==> src/rtl/mem_access_ctrl.sv <==
// MEM-stage access controller: routes load/store requests to the external RAM bus
// or the memory-mapped UART, stalls the pipeline during RAM waits and bounds each wait.
module mem_access_ctrl #(
  parameter int unsigned ACK_TIMEOUT    = 15,
  parameter logic [15:0] UART_DATA_ADDR = 16'hBF00,
  parameter logic [15:0] UART_STAT_ADDR = 16'hBF01
) (
  input  logic        clk,
  input  logic        rst,
  input  logic [1:0]  mem_op,
  input  logic [15:0] mem_addr,
  input  logic [15:0] mem_wdata,
  output logic [15:0] mem_data,
  output logic        mem_stall,
  output logic        bus_err,
  output logic        ram_req,
  output logic        ram_we,
  output logic [15:0] ram_addr,
  output logic [15:0] ram_wdata,
  input  logic [15:0] ram_rdata,
  input  logic        ram_ack,
  input  logic        uart_rx_ready,
  input  logic        uart_tx_ready,
  input  logic [15:0] uart_rdata,
  output logic        uart_rd,
  output logic        uart_wr,
  output logic [15:0] uart_wdata
);

  localparam logic [1:0] OP_READ      = 2'b01;
  localparam logic [1:0] OP_WRITE     = 2'b10;
  localparam logic [7:0] TIMEOUT_LAST = 8'(ACK_TIMEOUT - 1);

  typedef enum logic [1:0] {IDLE, BUS, DONE} state_t;

  state_t      state_p1, state_nxt;
  logic [15:0] mem_data_p1;
  logic [7:0]  cnt_p1;
  logic        ram_req_p1, ram_we_p1, bus_err_p1;
  logic [15:0] ram_addr_p1, ram_wdata_p1;

  logic is_rd, is_wr, is_stat, is_data, is_ram, timeout;

  assign is_rd   = (mem_op == OP_READ);
  assign is_wr   = (mem_op == OP_WRITE);
  assign is_stat = (mem_addr == UART_STAT_ADDR);
  assign is_data = (mem_addr == UART_DATA_ADDR);
  assign is_ram  = (is_rd || is_wr) && !is_stat && !is_data;
  // Ack on the same edge as the last allowed wait cycle takes precedence.
  assign timeout = (state_p1 == BUS) && !ram_ack && (cnt_p1 == TIMEOUT_LAST);

  always_ff @(posedge clk or negedge rst) begin
    if (!rst) state_p1 <= IDLE;
    else      state_p1 <= state_nxt;
  end

  always_comb begin
    state_nxt = state_p1;
    case (state_p1)
      IDLE:    if (is_ram) state_nxt = BUS;
      BUS:     if (ram_ack || timeout) state_nxt = DONE;
      DONE:    state_nxt = IDLE;
      default: state_nxt = IDLE;
    endcase
  end

  // IDLE -> BUS: latch request; BUS: hold until ack or timeout
  always_ff @(posedge clk or negedge rst) begin
    if (!rst) begin
      mem_data_p1  <= '0;
      cnt_p1       <= '0;
      ram_req_p1   <= 1'b0;
      ram_we_p1    <= 1'b0;
      ram_addr_p1  <= '0;
      ram_wdata_p1 <= '0;
      bus_err_p1   <= 1'b0;
    end else begin
      bus_err_p1 <= timeout;
      case (state_p1)
        IDLE: begin
          if (is_ram) begin
            ram_req_p1   <= 1'b1;
            ram_we_p1    <= is_wr;
            ram_addr_p1  <= mem_addr;
            ram_wdata_p1 <= mem_wdata;
            cnt_p1       <= '0;
          end
        end
        BUS: begin
          if (ram_ack) begin
            ram_req_p1 <= 1'b0;
            ram_we_p1  <= 1'b0;
            if (!ram_we_p1) mem_data_p1 <= ram_rdata;
          end else if (timeout) begin
            ram_req_p1 <= 1'b0;
            ram_we_p1  <= 1'b0;
            if (!ram_we_p1) mem_data_p1 <= '0;
          end else begin
            cnt_p1 <= cnt_p1 + 8'd1;
          end
        end
        default: ;
      endcase
    end
  end

  // UART accesses complete combinationally in IDLE; nothing is driven while in reset.
  always_comb begin
    mem_data  = mem_data_p1;
    mem_stall = 1'b0;
    uart_rd   = 1'b0;
    uart_wr   = 1'b0;
    if (rst) begin
      case (state_p1)
        IDLE: begin
          if (is_stat && is_rd) mem_data = {14'b0, uart_rx_ready, uart_tx_ready};
          if (is_data && is_rd) begin
            mem_data = uart_rdata;
            uart_rd  = uart_rx_ready;
          end
          if (is_data && is_wr) begin
            uart_wr   = uart_tx_ready;
            mem_stall = !uart_tx_ready;
          end
          if (is_ram) mem_stall = 1'b1;
        end
        BUS:     mem_stall = 1'b1;
        default: ;
      endcase
    end
  end

  assign bus_err    = bus_err_p1;
  assign ram_req    = ram_req_p1;
  assign ram_we     = ram_we_p1;
  assign ram_addr   = ram_addr_p1;
  assign ram_wdata  = ram_wdata_p1;
  assign uart_wdata = mem_wdata;

endmodule

==> config.mk <==
export PLATFORM = ihp-sg13g2
export DESIGN_NAME = mem_access_ctrl
export DESIGN_NICKNAME = d
export VERILOG_FILES = /design/src/rtl/mem_access_ctrl.sv
export SDC_FILE = /design/constraint.sdc
export NUM_CORES = 1
export LEC_CHECK = 0
export BUFFER_PORTS_ARGS = -buffer_cell sg13g2_buf_2
export CAP_MARGIN = 20
export CORE_UTILIZATION = 45
export DETAILED_ROUTE_END_ITERATION = 8
export PLACE_DENSITY = 0.76
export SLEW_MARGIN = 25
export SYNTH_ARGS = -nofsm -noshare
export SYNTH_HDL_FRONTEND = slang
export SYNTH_SLANG_ARGS = --single-unit
==> constraint.sdc <==
create_clock -name clk -period 2.53 [get_ports clk]
set_clock_uncertainty 0.05 [all_clocks]
set_input_delay 0.506 -clock clk [delete_from_list [all_inputs] [get_ports clk]]
set_output_delay 0.506 -clock clk [all_outputs]
set_load 0.01 [all_outputs]
==> out/qor.yml, run 1 <==
synth:
  ys_warn_count: 1
  synth_top_flop_cell: "dfrbpq_1"
  synthSimpleGateAreaFrac_pct: 15.00
  synth_comb_area_leader: "simple AND/OR/NAND/NOR gates"
  synth_area_leader_cell: "dfrbpq_1"
  synth_cells: 289
  synth_top_area_share_pct: 56.03
  synth_mux_area_share_pct: 11.23
  yosysUniqueCellTypes: 27
  ys_ff_latch: 61
  synth_area_leaders: "dfrbpq_1, mux2_1, o21ai_1"
  synth_area_um2: 5334
  synth.most_common_cell: "dfrbpq_1"
  synth_compound_area_share_pct: 10.57
  synth_xor_area_share_pct: 0
  avgSynthCellArea_um2: 18.46
  synth.top_cells.by_count: "dfrbpq_1, mux2_1, o21ai_1, inv_1, nand2_1"
  ys_seq_area_share_pct: 56.03
  syn_nets: 360
route:
  drt_iter0_drc: 141
  routedWlPerCell_um: 26.12
  firstDrtPassIters: 4
  wl_metal4_um: 113
  detail_route.vias_per_cell: 5.637
  drc_errors: 0
  highest_layer: "Metal4"
  wl_metal2_um: 5848
  via_count: 2514
  ant_nets: 0
  wl_metal3_um: 5688
  wirelength_um: 11650
floorplan:
  die-area_um2: 20700
  taps: 0
  die-width_um: 143.9
  rows: 28
  core_region_area_um2: 11480
  die_y_um: 143.9
  start_util_pct: 46.46
  io_pins: 141
run_status:
  outcome: "finished with violations"
  violations: "max-fanout violations"
setup_path:
  end_kind: "primary output"
  crit_type: "input port to primary output"
  crit_arrival_ns: 1.60
  max_stage_delay_ns: 0.17
  critPathLaunchType: "input port"
  critical_path.top_delay_family: "buffers and inverters"
  crit_fanout: 8
  path_buf_inv: 4
  crit_chain: "buf_2 -> nor2b_1 -> and2_1 -> nand4_1 -> buf_1 -> buf_1 -> o21ai_1 -> buf_2"
  required_ns: 1.97
  slowest_stage: "nor2b_1"
pwr:
  peakVddDrop_mv: 5.611
  seqPwrFrac_pct: 55.2
  power.density_nw_per_um2: 514.5
  total_power_mw: 3.576
  p_clk_share_pct: 20.4
  combPwrFrac_pct: 24.4
  p_int_mw: 2.766
  p_switching_mw: 0.8102
  power_leakage_nw: 327.1
  p_sw_share_pct: 22.65
cts:
  ctsResizeCount: 0
  clock-root-buffer: "buf_4"
  insertion_delay_ns: 0.32
  cts_inserted_buffers: 17
  cts_max_level: 4
  clkTransAtPathRegs_ns: 0.03
  holdBufCountCts: 0
  tritoncts: "done"
  cts_buffer_depth: 2
  cts_sinks: 61
  post-cts-setup-buffers: 0
timing:
  fin_setup_tns_ns: 0
  drv_slew: 0
  hold_viol_final: 0
  rsz0062_at_grt: "false"
  worst_slew_pin_slew_ns: 0.2800
  fmax_mhz: 463.9
  finalCritPeriodShare_pct: 85.20
  timing.final.crit_period_ns: 2.155
  drv_fanout: 1
  relSlewSlack_pct: 88.83
  setup_viol: 0
finish:
  nFillCells: 622
  layout.nets: 516
  ff_latch_area_um2: 2988
  drive_gt1_share_pct: 36.32
  multi_input_area_um2: 1963
  num_antenna_cells: 0
  synthToLayoutAreaGrowth_pct: 30.31
global_route:
  antenna_found_initial: 0
  overflow: 0
  grt_pass1_wl_um: 17630
  grt_max_degree: 17
  track_usage_pct: 7.797
  first_global_vias: 2764
worst_hold_path:
  hold_path_class: "flop to flop"
placement:
  port_buffers: 140
  place.gp.congestion: 0.5897
  dp_hpwl_um: 9736
run:
  cap_violations: 0
## final cells by class
| class | instances | area share [%] |
|---|---|---|
| multi-input combinational | 175 | 28.24 |
| timing repair buffer | 167 | 21.09 |
| clock buffer | 17 | 5.638 |
| inverter | 23 | 1.801 |
| sequential | 61 | 42.99 |
| clock inverter | 3 | 0.2349 |
## cell families after synthesis
family / count (synthesis)
AOI/OAI and AO/OA: 56
buffers and inverters: 53
DFF: 61
muxes: 33
and+or+nand+nor: 86
## sequential cells by signal (all words and copies together) (netlist names)
name         cells
mem_data_p1     16
ram_addr        16
ram_wdata       16
cnt_p1           8
state_p1         2
bus_err          1
ram_req          1
ram_we           1
## layer usage
metal / global-route usage (%) / vias to the layer above
Metal2: 17.91 / 1148
Metal1: - / 1344
Metal4: 0 / 0
Metal5: 0 / -
Metal3: 13.70 / 22
## power groups by stage
stage                     combinational, mW  sequential [mW]  clock [mW]
final                                 0.873             1.97       0.730
after global routing                  0.962             2.01       0.788
after CTS                             0.885             1.98       0.745
after detailed placement              0.886             1.99           0
after global placement                0.860             1.98           0
after floorplan                       0.429             2.00           0
## layout by cell type (no fill, tap or decap), types with 16 or more instances in the layout
cell type and instances:
buf_2 140, dfrbpq_1 61, mux2_1 33, o21ai_1 30
buf_1 27, inv_1 26, nand2_1 23, a22oi_1 18
nand2b_1 17, buf_8 16
## stage by stage
stage          utilization, %  area (µm²)  setup slack (ns)  instances  hold WS (ns)
2_1_floorplan               -        5334            0.7410        289        0.2209
3_3_place_gp            56.98        6543            0.4197        426        0.2390
3_5_place_dp            56.98        6543            0.4005        426        0.2418
4_1_cts                 60.54        6951            0.3953        446        0.2509
5_1_grt                 60.54        6951            0.2862        446        0.2685
6_report                60.54        6951            0.3746        446        0.2460
## worst register-to-register path, stage by stage (launching register included)
cell and delay [ns]:
dfrbpq_1 0.22, nor2_1 0.08, o21ai_1 0.07, a21oi_2 0.16, buf_1 0.22, buf_1 0.25, mux2_1 0.21
## path summary, 6_finish.rpt
kind                            cells after the start        start            end  slack [ns]
worst min-delay path                                1    cnt_p1[7]      cnt_p1[7]        0.25
worst max-delay path                                8          rst   mem_data[11]        0.37
max in group asynchronous                           4          rst  ram_wdata[12]        1.38
min in group asynchronous                           1          rst   ram_wdata[8]        0.34
worst max register to register                      6  state_p1[0]    ram_addr[1]        1.17
worst min register to register                      1    cnt_p1[7]      cnt_p1[7]        0.25
(Power assumes the default switching activity.)
==> run 2, diff against run 1 <==
- REMOVE_ABC_BUFFERS: unset -> 1
==> run 2 against run 1 <==
The flow still finishes with violations (max-fanout violations). Global-route usage decreased by 0.30 points. Non-clock buffer count unchanged. Wire length shrank 0.39%. Sequential cell count unchanged. First-iteration DRC count is 2.1% lower. Die area did not move. Critical path type unchanged. Critical endpoint is now mem_data[4]. Largest power group unchanged.
==> out/qor.yml, run 2 (synthesis results as in run 1) <==
run_status:
  outcome: "finished with violations"
  violations: "max-fanout violations"
placement:
  place_inst: 426  # unchanged
  pre_cts_ws_ns: 0.4115  # +0.01104 ns
  dp_hpwl_um: 9597  # -1.4%
  port_buffers: 140  # unchanged
  place.gp.congestion: 0.5464  # -7.3%
  dpl_cell_area_um2: 6543  # unchanged
global_route:
  antenna_found_initial: 0  # unchanged
  use_metal3_pct: 11.97  # -1.7 points
  grt_busiest_layer: "Metal2"
  grt_pass1_wl_um: 17050  # -3.3%
  overflow: 0  # unchanged
  metal4_usage_pct: 0.2036  # +0.20 points
  grt_use_metal2_pct: 18.59  # +0.68 points
  track_usage_pct: 7.500  # -0.30 points
  first_global_vias: 2609  # -5.6%
  grt_max_degree: 17  # unchanged
setup_path:
  rr_startpoint: "cnt_p1[5]"
  end_kind: "primary output"
  max_stage_delay_ns: 0.17  # about the same
  critical_path.top_delay_family: "buffers and inverters"
  r2r_cells: 7  # +1
  rrSetupSlack_ns: 1.14  # -0.03 ns
  crit_chain: "buf_2 -> nor4_1 -> nor2b_1 -> nand4_1 -> buf_1 -> buf_1 -> o21ai_1 -> buf_2"
  slowest_stage: "buf_1"
  crit_type: "input port to primary output"
  crit_fanout: 8  # unchanged
  rr_endpoint: "mem_data_p1[5]"
  crit_arrival_ns: 1.56  # -0.04 ns
  path_buf_inv: 4  # unchanged
  critPathLaunchType: "input port"
  required_ns: 1.97  # about the same
cts:
  holdBufCountCts: 0  # unchanged
  cts_sinks: 61  # unchanged
  tritoncts: "done"
  cts_max_level: 4  # unchanged
  clkTransAtPathRegs_ns: 0.03  # about the same
  ctsResizeCount: 0  # unchanged
  insertion_delay_ns: 0.33  # about the same
  cts_buffer_depth: 2  # unchanged
  clock-root-buffer: "buf_4"
  cts_inserted_buffers: 17  # unchanged
  post-cts-setup-buffers: 0  # unchanged
route:
  wirelength_um: 11610  # -0.39%
  wl_metal4_um: 265  # +130%
  firstDrtPassIters: 4  # unchanged
  wl_metal2_um: 6222  # +6.4%
  drt_iter0_drc: 138  # -2.1%
  routedWlPerCell_um: 26.02  # -0.39%
  ant_nets: 0  # unchanged
  drc_errors: 0  # unchanged
  via_count: 2467  # -1.9%
  detail_route.vias_per_cell: 5.531  # -1.9%
  wl_metal3_um: 5113  # -10%
finish:
  stdcell_count: 446  # unchanged
  layout_common_cells: "buf_2, dfrbpq_1, mux2_1"
  final_util_pct: 60.54  # unchanged
  drive_gt1_share_pct: 36.32  # unchanged
  ff_latch_area_um2: 2988  # unchanged
  layout.nets: 516  # unchanged
  multi_input_area_um2: 1963  # unchanged
  num_antenna_cells: 0  # unchanged
  fin_area_um2: 6951  # unchanged
  synthToLayoutAreaGrowth_pct: 30.31  # unchanged
  nFillCells: 627  # +0.80%
  final_common_cell: "buf_2"
timing:
  rsz0062_at_grt: "false"
  fin_setup_tns_ns: 0  # unchanged
  fmax_mhz: 472.8  # +1.9%
  setup_viol: 0  # unchanged
  timing.final.crit_period_ns: 2.115  # -0.04038 ns
  finalCritPeriodShare_pct: 83.60  # -1.6 points
  drv_slew: 0  # unchanged
  hold-worst-slack_ns: 0.2511  # +0.005147 ns
  fin_ws_ns: 0.4149  # +0.04038 ns
  hold_viol_final: 0  # unchanged
  worst_slew_pin_slew_ns: 0.2503  # -0.02966 ns
  relSlewSlack_pct: 90.02  # +1.2 points
  drv_fanout: 1  # unchanged
pwr:
  power_leakage_nw: 324.7  # -0.73%
  total_power_mw: 3.583  # +0.17%
  peakVddDrop_mv: 7.038  # +25%
  power.density_nw_per_um2: 515.4  # +0.17%
worst_hold_path:
  hold_path_class: "flop to flop"
  hold_depth: 2  # +1
  min_to: "mem_data_p1[6]"
  worstHoldStart: "mem_data_p1[6]"
floorplan:
  rows: 28  # unchanged
  io_pins: 141  # unchanged
  start_util_pct: 46.46  # unchanged
  die-area_um2: 20700  # unchanged
  taps: 0  # unchanged
  core_region_area_um2: 11480  # unchanged
  die_y_um: 143.9  # unchanged
  die-width_um: 143.9  # unchanged
run:
  cap_violations: 0  # unchanged
==> run 2: power by group <==
| group | switching [mW] | internal [mW] |
|---|---|---|
| combinational | 0.412 | 0.455 |
| sequential | 0.140 | 1.83 |
| clock | 0.265 | 0.479 |
| total | 0.816 | 2.77 |
==> run 2: cell type report <==
| cell class | count | share of cell area [%] |
|---|---|---|
| timing repair buffer | 167 | 21.09 |
| clock buffer | 17 | 5.638 |
| multi-input combinational | 175 | 28.24 |
| inverter | 23 | 1.801 |
| clock inverter | 3 | 0.2349 |
| sequential | 61 | 42.99 |
==> run 2: layer usage <==
metal   part of all wire (%)  vias up
Metal2                    54     1074
Metal5                 0.034        -
Metal4                   2.3        2
Metal1                     -     1338
Metal3                    44       53
==> run 2: worst max path at each step <==
stage / depth (start not counted) / end / from
floorplan: 4 / mem_data[0] / mem_addr[14]
global placement: 8 / mem_data[15] / rst
detailed placement: 8 / mem_data[3] / mem_addr[5]
CTS: 8 / mem_data[8] / mem_addr[5]
global route: 8 / mem_data[15] / mem_addr[5]
finish: 8 / mem_data[4] / mem_addr[5]
==> run 2: tightest hold or removal path: stages (launching register included) <==
cell and delay (ns):
dfrbpq_1 0.18, a22oi_1 0.06, inv_1 0.03
